`src/rtl/lcd_text_ctrl.sv`:
```
// lcd_text_ctrl: HD44780-style 8-bit init, then event-driven repaint of a COLS x LINES character buffer
// with a timed lcd_e strobe inside fixed-length byte slots.
module lcd_text_ctrl #(
    parameter int COLS      = 16,
    parameter int LINES     = 2,
    parameter int PWRUP_CYC = 20000,
    parameter int SLOT_CYC  = 40,
    parameter int E_CYC     = 12,
    parameter int CLR_CYC   = 2000
) (
    input  logic       clk,
    input  logic       reset,
    input  logic       wr_en,
    input  logic       wr_line,
    input  logic [5:0] wr_col,
    input  logic [7:0] wr_char,
    output logic       busy,
    output logic       lcd_e,
    output logic       lcd_rs,
    output logic       lcd_rw,
    output logic [7:0] lcd_data
);
    localparam int N    = LINES * COLS;
    localparam int IW   = N > 1 ? $clog2(N) : 1;
    localparam int SW   = $clog2(SLOT_CYC);
    localparam int WMAX = PWRUP_CYC > CLR_CYC ? PWRUP_CYC : CLR_CYC;
    localparam int CW   = $clog2(WMAX + 1);

    typedef enum logic [3:0] {PWRUP, FSET, DISP, ENTRY, CLEAR, CLRW, IDLE, ADDR, CHAR} state_t;

    state_t        state_q, state_d;
    logic [CW-1:0] cnt_q, cnt_d;
    logic [SW-1:0] s_q, s_d;
    logic          line_q, line_d;
    logic [5:0]    col_q, col_d;
    logic          rs_q, rs_d;
    logic [7:0]    data_q, data_d;
    logic          dirty_q, dirty_d;
    logic [7:0]    buf_q [N];
    logic [7:0]    buf_d [N];
    logic          slot, slot_end, wr_ok;
    logic [IW-1:0] wr_idx, rd_idx;

    assign slot     = state_q inside {FSET, DISP, ENTRY, CLEAR, ADDR, CHAR};
    assign slot_end = s_q == SW'(SLOT_CYC - 1);
    assign wr_ok    = wr_en && int'(wr_col) < COLS && int'(wr_line) < LINES;
    assign wr_idx   = IW'(int'(wr_line) * COLS + int'(wr_col));
    // Address of the character loaded at the next slot boundary: column 0 from ADDR, col+1 from CHAR
    assign rd_idx   = IW'(int'(line_q) * COLS + (state_q == CHAR ? int'(col_q) + 1 : 0));

    assign lcd_e    = slot && s_q != '0 && s_q <= SW'(E_CYC);
    assign lcd_rs   = rs_q;
    assign lcd_rw   = 1'b0;
    assign lcd_data = data_q;
    assign busy     = state_q != IDLE;

    always_comb begin
        buf_d = buf_q;
        if (wr_ok) buf_d[wr_idx] = wr_char;
        dirty_d = wr_ok || (dirty_q && state_q != IDLE);
    end

    always_comb begin
        state_d = state_q;
        cnt_d   = cnt_q;
        s_d     = slot && !slot_end ? s_q + 1'b1 : '0;
        line_d  = line_q;
        col_d   = col_q;
        rs_d    = rs_q;
        data_d  = data_q;
        case (state_q)
            PWRUP: begin
                cnt_d = cnt_q + 1'b1;
                if (cnt_q == CW'(PWRUP_CYC - 1)) begin
                    state_d = FSET;
                    cnt_d   = '0;
                    rs_d    = 1'b0;
                    data_d  = LINES == 2 ? 8'h38 : 8'h30;
                end
            end
            FSET:  if (slot_end) begin state_d = DISP;  data_d = 8'h0C; end
            DISP:  if (slot_end) begin state_d = ENTRY; data_d = 8'h06; end
            ENTRY: if (slot_end) begin state_d = CLEAR; data_d = 8'h01; end
            CLEAR: if (slot_end) state_d = CLRW;
            CLRW: begin
                cnt_d = cnt_q + 1'b1;
                if (cnt_q == CW'(CLR_CYC - 1)) begin
                    state_d = IDLE;
                    cnt_d   = '0;
                end
            end
            IDLE: if (dirty_q) begin
                state_d = ADDR;
                line_d  = 1'b0;
                rs_d    = 1'b0;
                data_d  = 8'h80;
            end
            ADDR: if (slot_end) begin
                state_d = CHAR;
                col_d   = '0;
                rs_d    = 1'b1;
                data_d  = buf_q[rd_idx];
            end
            CHAR: if (slot_end) begin
                if (col_q != 6'(COLS - 1)) begin
                    col_d  = col_q + 1'b1;
                    data_d = buf_q[rd_idx];
                end else if (LINES == 2 && !line_q) begin
                    state_d = ADDR;
                    line_d  = 1'b1;
                    rs_d    = 1'b0;
                    data_d  = 8'hC0;
                end else begin
                    state_d = IDLE;
                end
            end
            default: state_d = PWRUP;
        endcase
    end

    always_ff @(posedge clk or negedge reset) begin
        if (!reset) begin
            state_q <= PWRUP;
            cnt_q   <= '0;
            s_q     <= '0;
            line_q  <= 1'b0;
            col_q   <= '0;
            rs_q    <= 1'b0;
            data_q  <= 8'h00;
            dirty_q <= 1'b1;
            for (int i = 0; i < N; i++) buf_q[i] <= 8'h20;
        end else begin
            state_q <= state_d;
            cnt_q   <= cnt_d;
            s_q     <= s_d;
            line_q  <= line_d;
            col_q   <= col_d;
            rs_q    <= rs_d;
            data_q  <= data_d;
            dirty_q <= dirty_d;
            buf_q   <= buf_d;
        end
    end
endmodule

```
`config.mk`:
```
export PLATFORM = asap7
export DESIGN_NAME = lcd_text_ctrl
export DESIGN_NICKNAME = d
export VERILOG_FILES = /design/src/rtl/lcd_text_ctrl.sv
export SDC_FILE = /design/constraint.sdc
export NUM_CORES = 1
export LEC_CHECK = 0
export BUFFER_PORTS_ARGS = -buffer_cell BUFx2_ASAP7_75t_R
export CAP_MARGIN = 20
export CELL_PAD_IN_SITES_DETAIL_PLACEMENT = 1
export CELL_PAD_IN_SITES_GLOBAL_PLACEMENT = 2
export CORE_ASPECT_RATIO = 0.6
export CORE_MARGIN = 1.5
export CORE_UTILIZATION = 44
export CORNER = TC
export CTS_BUF_LIST = BUFx16f_ASAP7_75t_R
export DETAILED_ROUTE_END_ITERATION = 8
export GPL_ROUTABILITY_DRIVEN = 0
export GPL_TIMING_DRIVEN = 0
export PLACE_DENSITY = 0.86
export SYNTH_ARGS = -nofsm -noshare
export SYNTH_HDL_FRONTEND = slang
export SYNTH_SLANG_ARGS = --single-unit
```
`constraint.sdc`:
```
# times in ps, capacitances in fF
create_clock -name clk -period 460 [get_ports clk]
set_clock_uncertainty 20 [all_clocks]
set_input_delay 23 -clock clk [delete_from_list [all_inputs] [get_ports clk]]
set_output_delay 23 -clock clk [all_outputs]
set_load 5 [all_outputs]
```
======== After elaboration in Yosys (flattened, before gate mapping) ========
Index checks and enable logic that the tools add are counted.
word-level totals
  register bits after elaboration ......... 298
  input bits .............................. 18
  output and inout bits ................... 12
cells by class
  $add $sub $neg .......................... 6
  magnitude comparators ................... 5
  equality and inequality tests ........... 26
  multiplexer cells ....................... 47
  bitwise gates (word level) .............. 2
  reductions and logical operators ........ 21
operator list
  operator                 number
  $bwmux W256              1
  $mux W8                  12
  $pmux W8 S7              1
  $bmux W8 S5              1
  $demux W8 S5             1
  $mux W4                  10
  $pmux W4 S9              1
  $mux W15                 2
  $pmux W15 S2             1
  $mux W6                  4
  $ne A2 B2 Y1 const B     11
  $eq A4 B3 Y1 const B     4
  $add A15 B1 Y15 const B  1
  $eq A15 B11 Y1 const B   1
  $eq A15 B15 Y1 const B   1
  $add A6 B1 Y6 const B    2
  $ge A6 B6 Y1 const B     2
  $not A5 Y6               2
  $pmux W6 S2              1
  $reduce_bool A6 Y1       2
  $add A5 B5 Y5            2
  $reduce_and A10 Y1       1
  $mux W1                  9
  $reduce_and A9 Y1        1
  24 further kinds         33

======== Depth between registers and ports, before layout ========
Gate-level depths: netlist (run 1).
  word-level depth ........................ 10
  gate-level depth with buffers ........... 12
  depth with buffers taken out ............ 8

======== Worst setup path before layout (run 1) ========
Ideal clock, no wire load.
  path type ............................... flip-flop to flip-flop
  from .................................... register state_q[0]
  to ...................................... register data_q[6], in the netlist lcd_data[6]
  library setup time ...................... 28.5 ps
  arrival ................................. 340.5 ps
  setup slack ............................. 71.0 ps
  cell stages (with the launch flop) ...... 11
  buffers on the path ..................... 2
  period minus slack after synthesis ...... 389.0 ps
  cell sequence ........................... DFFASRHQNx1 BUFx2 NAND2x1 OR4x1 BUFx2 AND2x2 AO21x1 OA21x2 OR4x1 OA211x2 AOI22x1
on the way
  cells in the longest elaborated chain, start to end .. 10
  elaborated cells on any way between the ends .. 27
ends and longest elaborated chain
  what                                         RTL line  text
  start, declared                              31        state_t state_q, state_d;
  start signal, assigned                       133       state_q <= state_d;
  $eq A4 B4 Y1                                 49, 71
  $mux W5                                      49        assign rd_idx = IW'(int'(line_q) * COLS + (state_q == CHAR ? int'(col_q) + 1 : 0));
  $add A5 B5 Y5                                49
  $not A5 Y6 (not written as such)             102, 107
  $bmux W8 S5                                  102, 107
  $mux W8 (not written as such) (2 in series)  102, 107
  $mux W8                                      105       if (col_q != 6'(COLS - 1)) begin
  $mux W8                                      104       CHAR: if (slot_end) begin
  $pmux W8 S7                                  71        case (state_q)
  end signal, assigned                         139       data_q <= data_d;
  end, declared                                37        logic [7:0] data_q, data_d;
Several ways; a longest one is shown, not always the timed one. The select of a mux whose other input is x is not followed.
A chain may end at the register's enable or synchronous reset.

======== Worst setup path in the final report (run 1) ========
  from .................................... register col_q[1]
  to ...................................... register data_q[7], in the netlist lcd_data[7]
on the way
  cells in the longest elaborated chain, start to end .. 10
  elaborated cells on any way between the ends .. 14
ends and longest elaborated chain
  what                                         RTL line  text
  start, declared                              35        logic [5:0] col_q, col_d;
  start signal, assigned                       137       col_q <= col_d;
  $add A5 B1 Y5                                49
  $mux W5                                      49
  $add A5 B5 Y5                                49
  $not A5 Y6 (not written as such)             102, 107
  $bmux W8 S5                                  102, 107
  $mux W8 (not written as such) (2 in series)  102, 107
  $mux W8                                      105
  $mux W8                                      104
  $pmux W8 S7                                  71
Several ways; a longest one is shown, not always the timed one. The select of a mux whose other input is x is not followed.

==> results of run 1 <==
## sequential cells by signal, summed over array words and instances (netlist names)
signal,cells
lcd_data,8
line_q,1
s_q,6
state_q,4
buf_q,256
lcd_rs,1
cnt_q,15
dirty_q,1
col_q,6
## per-stage QoR
stage | instances | utilization [%] | setup WS, ps
finish | 2199 | 50.9 | 3.59
global route | 2199 | 50.9 | 0.821
CTS | 2197 | 50.8 | 1.15
detailed placement | 2130 | 49.0 | -8.69
global placement | 2127 | 48.7 | -415
floorplan | 1936 | - | 71.0
## synth_stat cells
cell / count
AND2x2: 90
AND2x4: 1
AND3x1: 31
AND4x1: 18
AND5x1: 2
AO21x1: 372
AO221x1: 20
AO22x1: 4
AO31x2: 1
AO32x1: 7
AO33x2: 5
AOI211x1: 2
AOI21x1: 10
AOI22x1: 6
BUFx2: 112
BUFx3: 14
BUFx4f: 1
BUFx6f: 6
DFFASRHQNx1: 298
INVx1: 58
INVx2: 2
MAJx2: 2
NAND2x1: 49
NAND3x1: 4
NOR2x1: 298
NOR3x1: 3
OA211x2: 31
OA21x2: 53
OA22x2: 6
OA31x2: 1
OA33x2: 3
OAI21x1: 14
OAI22x1: 6
OR2x2: 9
OR3x1: 52
OR4x1: 21
OR5x1: 5
TIEHIx1: 1
TIELOx1: 1
XNOR2x1: 1
XNOR2x2: 9
XOR2x2: 10
## power groups by stage
stage | combinational (mW) | clock (mW) | sequential [mW]
finish | 0.329 | 0.547 | 0.893
CTS | 0.324 | 0.547 | 0.891
floorplan | 0.257 | 0 | 0.888
detailed placement | 0.315 | 0 | 0.905
global placement | 0.306 | 0 | 0.914
global route | 0.342 | 0.568 | 0.896
## cell type report
cell class / count / area (µm²)
Buffer: 132 / 10.4
Clock inverter: 11 / 0.962
Fill cell: 3492 / 257
Sequential cell: 298 / 113
Tie cell: 299 / 13.1
Tap cell: 163 / 4.75
Timing Repair Buffer: 73 / 6.74
Clock buffer: 17 / 5.45
Inverter: 60 / 2.65
Multi-Input combinational cell: 1146 / 109
## metal layers
| layer | vias up | wire length (µm) |
|---|---|---|
| M6 | 2 | 13 |
| M5 | 12 | 116 |
| M4 | 98 | 1520 |
| M7 | - | 11 |
| M3 | 1920 | 3320 |
| M1 | 6070 | - |
| M2 | 10900 | 3080 |
## worst max-delay path: stages (launching register included)
cell	delay [ps]
DFFASRHQNx1	60
BUFx6f	27
XOR2x2	54
AND4x1	39
BUFx2	49
BUFx2	57
OR3x1	33
AO32x1	34
OA31x2	32
OA22x2	23
## worst paths after layout
path	startpoint	endpoint	slack [ps]	cells past startpoint
max	col_q[1]$_DFFE_PN0P_	lcd_data[7]$_DFFE_PN0P_	4	9
min	wr_col[4]	dirty_q$_DFF_PN1_	7	5
max reg2reg	col_q[1]$_DFFE_PN0P_	lcd_data[7]$_DFFE_PN0P_	4	9
min reg2reg	lcd_data[6]$_DFFE_PN0P_	lcd_data[6]$_DFFE_PN0P_	40	1
max in group asynchronous	reset	buf_q[157]$_DFFE_PN1P_	192	8
min in group asynchronous	reset	cnt_q[8]$_DFFE_PN0P_	12	6
## logic make-up after synthesis
family,share of synthesized area (%)
buffers and inverters,5.54
XOR/XNOR,1.37
adder cells (fa/ha/maj),0.112
other,0.0372
flip-flops,48.0
AO/OA/AOI/OAI,22.6
AND/OR/NAND/NOR,22.3
## what timing repair did
action | in CTS | in global routing
pin swaps | 0 | 1
hold endpoints to repair | 205 | 0
setup endpoints to repair | 3 | 4
hold buffers | 38 | 0
setup buffers | 2 | 2
## placed cells by master, fill, tap and decap left out, types with 49 or more instances in the layout
cell and instances:
NOR2x1 297, OR3x1 52, INVx1 61, OA21x2 53, BUFx2 170, AND2x2 90
NAND2x1 49, TIEHIx1 298, AO21x1 372, DFFASRHQNx1 298
==> impl_metrics.toml, run 1 <==
[finish]
layout.nets = 2045
stdcell_area_um2 = 266
syn2layout_area_growth_pct = 13.2
diodes = 0
drive_above_1_share_pct = 22.4

[setup_path]
arrival_ps = 493
start_kind = "flop"
crit_path_end_kind = "flop"
worst-path-max-fanout = 10
cp_data_required_time_ps = 497
path_class = "reg2reg"

[die]
die-area_um2 = 687
initial_core_util_pct = 44.9
fp.coreArea_um2 = 523
die_w_um = 32.8
num_rows = 65
die-height_um = 20.9
num_io_pins = 30

[clock_network]
cts_tree = "done"
cts_buffers = 17
cts_root_buffer = "BUFx16f"
cts_sinks = 298
clock_latency_ps = 77
cts.htree.levels = 1
clockBufferDepth = 3
cts.reportedPaths.clkPinSlew_ps = 16

[timing]
fin_setup_tns_ps = 0
setup-violations-final = 0
finalCritPeriodShare_pct = 99.2
whs_ps = 7.13
drv_slew = 0
relSlewSlack_pct = 30.1
grt_setup_unrepaired = "false"
finalHoldViolCount = 0
period_minus_slack_ps = 456
clock.fmax_mhz = 2190
worstMarginPinSlew_ps = 224

[synth]
synth_area_leaders = "DFFASRHQNx1, AO21x1, NOR2x1, BUFx2, AND2x2"
synth_cells = 1639
yosysSeqAreaShare_pct = 48.0
synth_area_um2 = 235
synth_top_area_share_pct = 48.0
synth.avg_cell_area_um2 = 0.143
synth_cell_types = 42
synth-seq-cells = 298
yosys_warnings = 1
yosysTopAreaCell = "DFFASRHQNx1"

[global_routing]
grt_pass1_vias = 16000
grtUsagem4_pct = 7.15
grt_max_degree = 86
grt_pass1_wl_mm = 11.2
grt_use_m3_pct = 23.6
grt.overflow.total = 0
grt_usage_pct = 13.8
grt_use_m2_pct = 35.8
grt-busiest-layer = "M2"

[power_and_ir_drop]
pwr-share-clk_pct = 30.9
p_sw_share_pct = 29.6
leakagePower_nw = 210
intPower_mw = 1.25
peakVddDrop_mv = 3.28
switching_power_mw = 0.523
pwr-share-comb_pct = 18.6
p_total_mw = 1.77
power_frac_seq_pct = 50.5
powerDensity_nw_per_um2 = 6640

[drt]
avgRoutedWirePerCell_um = 3.66
drt_iter0_markers = 575
first_pass_iters = 4
ant_nets = 0
drt_wl_total_mm = 8.06
vias = 19000
via_per_inst = 8.66
drcViolationCount = 0

[outcome]
status = "completed"

[placed_design]
dpl_cell_area_um2 = 256
hpwl_mm = 5.71
portBuffers = 28

[min_path]
min_path_type = "in2reg"

[flow_run]
maxCapViolations = 0
Note: power is estimated with default switching activity, not from simulation.
==> run 2: changes to the inputs <==
clock period = 430 ps   (was 460 ps; I/O delays follow)
==> run 2 against run 1 <==
The run now ends with setup timing unresolved; global-route usage about the same; clock power up 6.9%; setup slack worse by 6.7 ps; power up 7.0%; routed wire length up 0.15%; non-clock buffer count up 3; count of clock-buffer cells in the layout unchanged; cell count up 0.14%; flip-flop and latch count unchanged; critical path depth up 1; largest power group unchanged.
==> impl_metrics.toml, run 2 (same netlist as run 1, synthesis figures left out) <==
[outcome]
status = "finished with violations"
failed_checks = "setup timing"

[drt]
drt_wl_total_mm = 8.07
ant_nets = 0
vias = 19100
drcViolationCount = 0
avgRoutedWirePerCell_um = 3.66
drt_iter0_markers = 594
first_pass_iters = 4
via_per_inst = 8.67

[finish]
finalCoreUtilization_pct = 51.2
layout.nets = 2048
diodes = 0
syn2layout_area_growth_pct = 14.0
layout_commonest_cell = "AO21x1"
largest_register = "buf_q"
drive_above_1_share_pct = 22.8
stdcell_area_um2 = 268
mostFrequentLayoutCells = "AO21x1, DFFASRHQNx1, TIEHIx1, NOR2x1, BUFx2"
largest_reg_flops = 256
final_cells = 2202

[die]
die_w_um = 32.8
num_rows = 65
fp.coreArea_um2 = 523
die-area_um2 = 687
initial_core_util_pct = 44.9
num_io_pins = 30
die-height_um = 20.9

[min_path]
min_path_type = "in2async"

[clock_network]
cts.htree.levels = 1
cts_root_buffer = "BUFx16f"
clock_latency_ps = 75
cts_buffers = 17
clockBufferDepth = 3
cts.reportedPaths.clkPinSlew_ps = 16
cts_tree = "done"
cts_sinks = 298

[setup_path]
cp_data_required_time_ps = 465
path_class = "reg2reg"
start_kind = "flop"
worst-path-max-fanout = 10
r2r_cells = 10
crit_path_end_kind = "flop"
arrival_ps = 468
critPathMaxStageDelay_ps = 72
cp_cell_sequence = "BUFx6f > AND2x2 > AND3x1 > BUFx3 > NAND3x2 > BUFx3 > AND2x2 > AO32x1 > OA31x2 > OA22x2"
slowest_stage = "DFFASRHQNx1"

[timing]
setup-violations-final = 1
finalHoldViolCount = 0
drv_slew = 0
period_minus_slack_ps = 433
whs_ps = 2.28
clock.fmax_mhz = 2310
worstMarginPinSlew_ps = 216
worst_slack_ps = -3.15
fin_setup_tns_ps = -3.15
relSlewSlack_pct = 32.4
grt_setup_unrepaired = "true"
finalCritPeriodShare_pct = 101

[global_routing]
grt_usage_pct = 13.8
grt_pass1_vias = 15900
grt.overflow.total = 0
grt_max_degree = 86
grt_pass1_wl_mm = 11.2

[placed_design]
post-place-ws_ps = -38.7
dpl_cell_area_um2 = 256
hpwl_mm = 5.71
placed_cells = 2130
portBuffers = 28

[flow_run]
maxCapViolations = 0

[power_and_ir_drop]
p_total_mw = 1.89
peakVddDrop_mv = 3.52
powerDensity_nw_per_um2 = 7060
leakagePower_nw = 216
## run 2: cell types whose count changed in the layout (fill, tap and decap cells not counted), moves of 2 or more
cell / change
OR4x2: +2
NAND2x1: -2
BUFx3: +8
OR4x1: -2
BUFx2: -16
BUFx4f: +2
BUFx6f: +7
NAND2x2: +2
BUFx12f: +2
## run 2: cell type report
| class | instances | area, µm² |
|---|---|---|
| multi-input combinational | 1146 | 110 |
| clock inverter | 11 | 0.962 |
| timing repair buffer | 78 | 7.17 |
| tap | 163 | 4.75 |
| inverter | 60 | 2.67 |
| buffer | 130 | 11.3 |
| sequential | 298 | 113 |
| tie | 299 | 13.1 |
| clock buffer | 17 | 5.45 |
| fill | 3487 | 255 |
## run 2: power breakdown
group / switching (mW) / leakage, nW / internal [mW]
logic: 0.164 / 149 / 0.187
registers: 0.0922 / 57.3 / 0.863
clock network: 0.303 / 9.45 / 0.282
## run 2: per-layer routing
metal / wire [µm] / global-route usage [%] / part of all wire [%]
M2: 3010 / 35.9 / 37
M5: 121 / 1.34 / 1.5
M7: 11 / 0.173 / 0.14
M4: 1570 / 7.11 / 19
M3: 3320 / 23.6 / 41
M6: 36 / 0 / 0.45
## run 2: path summary, 6_finish.rpt
kind	from	to	slack [ps]
setup / recovery	state_q[0]$_DFFE_PN0P_	lcd_data[7]$_DFFE_PN0P_	-3
hold / removal	reset	s_q[3]$_DFF_PN0_	2
setup reg to reg	state_q[0]$_DFFE_PN0P_	lcd_data[7]$_DFFE_PN0P_	-3
hold reg to reg	col_q[5]$_DFFE_PN0P_	col_q[5]$_DFFE_PN0P_	41
max in group asynchronous	reset	buf_q[157]$_DFFE_PN1P_	170
min in group clk	wr_col[4]	dirty_q$_DFF_PN1_	5
## run 2: worst max-delay path, delay by kind of cell (launching register included)
family | cells | cell delay (ps)
flops | 1 | 72
compound gates | 3 | 86
simple gates | 4 | 117
buf+inv | 3 | 108
## run 2: timing repair
item,CTS,global route
hold endpoints to repair,244,0
pin swaps,2,7
setup endpoints to repair,8,13
setup buffers,5,4
hold buffers,38,0
==> run 3: changes to the inputs <==
ABC_AREA = 1   (was unset)
==> run 3 against run 2 <==
Flip-flop and latch count did not move; core utilization fell by 1.2 points; the flow now finishes without violations; die area rose by 6.2%; final area is 5.6% higher; combinational power fell by 28%; register-to-register slack improved by 6 ps; cell count up 7.3%; setup slack improved by 6.4 ps.
==> impl_metrics.toml, run 3 <==
[global_routing]
grt_usage_pct = 12.8
grt_pass1_vias = 16300
grt.overflow.total = 0
grt_max_degree = 95
grt_pass1_wl_mm = 11.1

[synth]
synth_cells = 1793
synth_area_leaders = "DFFASRHQNx1, NAND2x1, OA21x2, AOI21x1, AO21x1"
synth_cell_types = 36
async_flop_share_pct = 100
yosysTopAreaCell = "DFFASRHQNx1"
synth.most_common_cell = "NAND2x1"
synth-seq-cells = 298
yosys_warnings = 1
synth.avg_cell_area_um2 = 0.140
synthTopCellsByCount = "NAND2x1, DFFASRHQNx1, OA21x2"
synth-main-ff-cell = "DFFASRHQNx1"
yosysSeqAreaShare_pct = 44.9
synth_area_um2 = 252
synth_top_area_share_pct = 44.9

[power_and_ir_drop]
leakagePower_nw = 243
powerDensity_nw_per_um2 = 5720
p_total_mw = 1.62
peakVddDrop_mv = 3.27

[finish]
layout.nets = 2201
largest_reg_flops = 256
mostFrequentLayoutCells = "NAND2x1, DFFASRHQNx1, TIEHIx1, OA21x2, AOI21x1"
diodes = 0
largest_register = "buf_q"
syn2layout_area_growth_pct = 12.5
stdcell_area_um2 = 283
layout_commonest_cell = "NAND2x1"
drive_above_1_share_pct = 22.5
final_cells = 2363
fill_cells = 3820

[placed_design]
hpwl_mm = 5.64
portBuffers = 27
dpl_cell_area_um2 = 273
placed_cells = 2291
post-place-ws_ps = -36.2

[drt]
ant_nets = 0
first_pass_iters = 3
avgRoutedWirePerCell_um = 3.32
drt_wl_total_mm = 7.85
drcViolationCount = 0
drt_iter0_markers = 365
via_per_inst = 8.11
vias = 19200

[setup_path]
path_class = "reg2reg"
worst-path-max-fanout = 10
start_kind = "flop"
crit_path_end_kind = "flop"
cp_data_required_time_ps = 463
arrival_ps = 460

[timing]
finalCritPeriodShare_pct = 99.2
worst_slack_ps = 3.24
drv_slew = 0
clock.fmax_mhz = 2340
relSlewSlack_pct = 35.5
finalHoldViolCount = 0
worstMarginPinSlew_ps = 206
period_minus_slack_ps = 427
setup-violations-final = 0

[clock_network]
cts_sinks = 298
cts.htree.levels = 1
clock_latency_ps = 77
cts_root_buffer = "BUFx16f"
cts_buffers = 17
clockBufferDepth = 3
cts.reportedPaths.clkPinSlew_ps = 17
cts_tree = "done"

[die]
die-area_um2 = 729
initial_core_util_pct = 44.4
die-height_um = 21.5
fp.coreArea_um2 = 566
die_w_um = 33.9
num_io_pins = 30
num_rows = 68

[outcome]
status = "completed"

[flow_run]
maxCapViolations = 0

[min_path]
min_path_type = "in2async"
==> run 3: cell types whose count changed after synthesis, sizes merged, moves of 18 or more <==
cell	delta
OR4	-18
NOR2	-177
AO21	-245
OA211	-28
AO221	-20
NAND2	+326
OA21	+165
AND2	-68
AOI211	+18
INV	+102
OR3	-40
AOI21	+155
OAI21	+59
==> run 3: path summary, 6_finish.rpt <==
kind	from	to	slack, ps	cells after the start
max	col_q[0]$_DFFE_PN0P_	lcd_data[0]$_DFFE_PN0P_	3	11
max reg2reg	col_q[0]$_DFFE_PN0P_	lcd_data[0]$_DFFE_PN0P_	3	11
max in group asynchronous	reset	buf_q[213]$_DFFE_PN1P_	80	6
min in group clk	wr_char[5]	buf_q[141]$_DFFE_PN1P_	7	5
min	reset	buf_q[50]$_DFFE_PN0P_	2	4
min reg2reg	cnt_q[12]$_DFFE_PN0P_	cnt_q[12]$_DFFE_PN0P_	44	1
==> run 3: through the flow <==
step | setup TNS (ps) | util (%) | hold slack, ps
6_report | 0 | 50.0 | 2.37
3_3_place_gp | -63854 | 48.0 | 34.9
3_5_place_dp | -166 | 48.2 | 9.46
5_1_grt | -0.0358 | 50.0 | 6.31
2_1_floorplan | 0 | - | -25.2
4_1_cts | 0 | 49.8 | 1.41
==> run 3: cell type report <==
| type | instances | area [µm²] | share of cell area, % |
|---|---|---|---|
| inverter | 162 | 7.30 | 2.58 |
| buffer | 116 | 10.4 | 3.66 |
| sequential | 298 | 113 | 39.9 |
| clock inverter | 11 | 0.744 | 0.263 |
| timing repair buffer | 75 | 7.01 | 2.48 |
| tap | 171 | 4.99 | 1.76 |
| clock buffer | 17 | 5.45 | 1.93 |
| tie | 299 | 13.1 | 4.62 |
| multi-input combinational | 1214 | 121 | 42.8 |
==> run 3: kinds of logic after synthesis <==
kind of cell           after synthesis  synth area share, %
AO/OA/AOI/OAI                      610                 26.1
AND/OR/NAND/NOR                    596                 21.5
flip-flops                         298                 44.9
buffers and inverters              279                 6.97
XOR/XNOR                             8                0.510
other                                2               0.0348
==> run 3: repair_timing <==
item                                    in CTS  in global routing
endpoints found under the setup margin       9                  9
hold buffers                                29                  0
gates resized for setup                      7                  7
pin swaps                                    3                  3
setup buffers                                7                  9
hold endpoints to repair                   226                  0
==> run 3: where the power goes <==
part | switching [mW] | total (mW) | internal, mW | leakage, nW
Sequential | 0.0471 | 0.779 | 0.732 | 54.1
Combinational | 0.139 | 0.253 | 0.114 | 179
Clock | 0.304 | 0.586 | 0.282 | 9.44
Total | 0.489 | 1.62 | 1.13 | 243
==> run 3: routing by layer <==
metal  track usage [%]  routed length, µm  vias to the layer above
M5               0.891                 79                        4
M7                   0                  0                        -
M3                22.6               3350                     1550
M4                5.10               1240                       84
M1                   -                  -                     6320
M2                34.4               3180                    11200
M6                   0                  0                        0
==> run 3: critical path: stages, from the launching register on <==
cell	delay, ps
DFFASRHQNx1	66
BUFx6f	29
XOR2x2	52
NAND2x2	27
BUFx2	61
AOI21x1	28
NOR2x1	27
AOI21x1	19
AOI21x1	13
NAND2x1	21
NAND2x1	17
AOI21x1	14
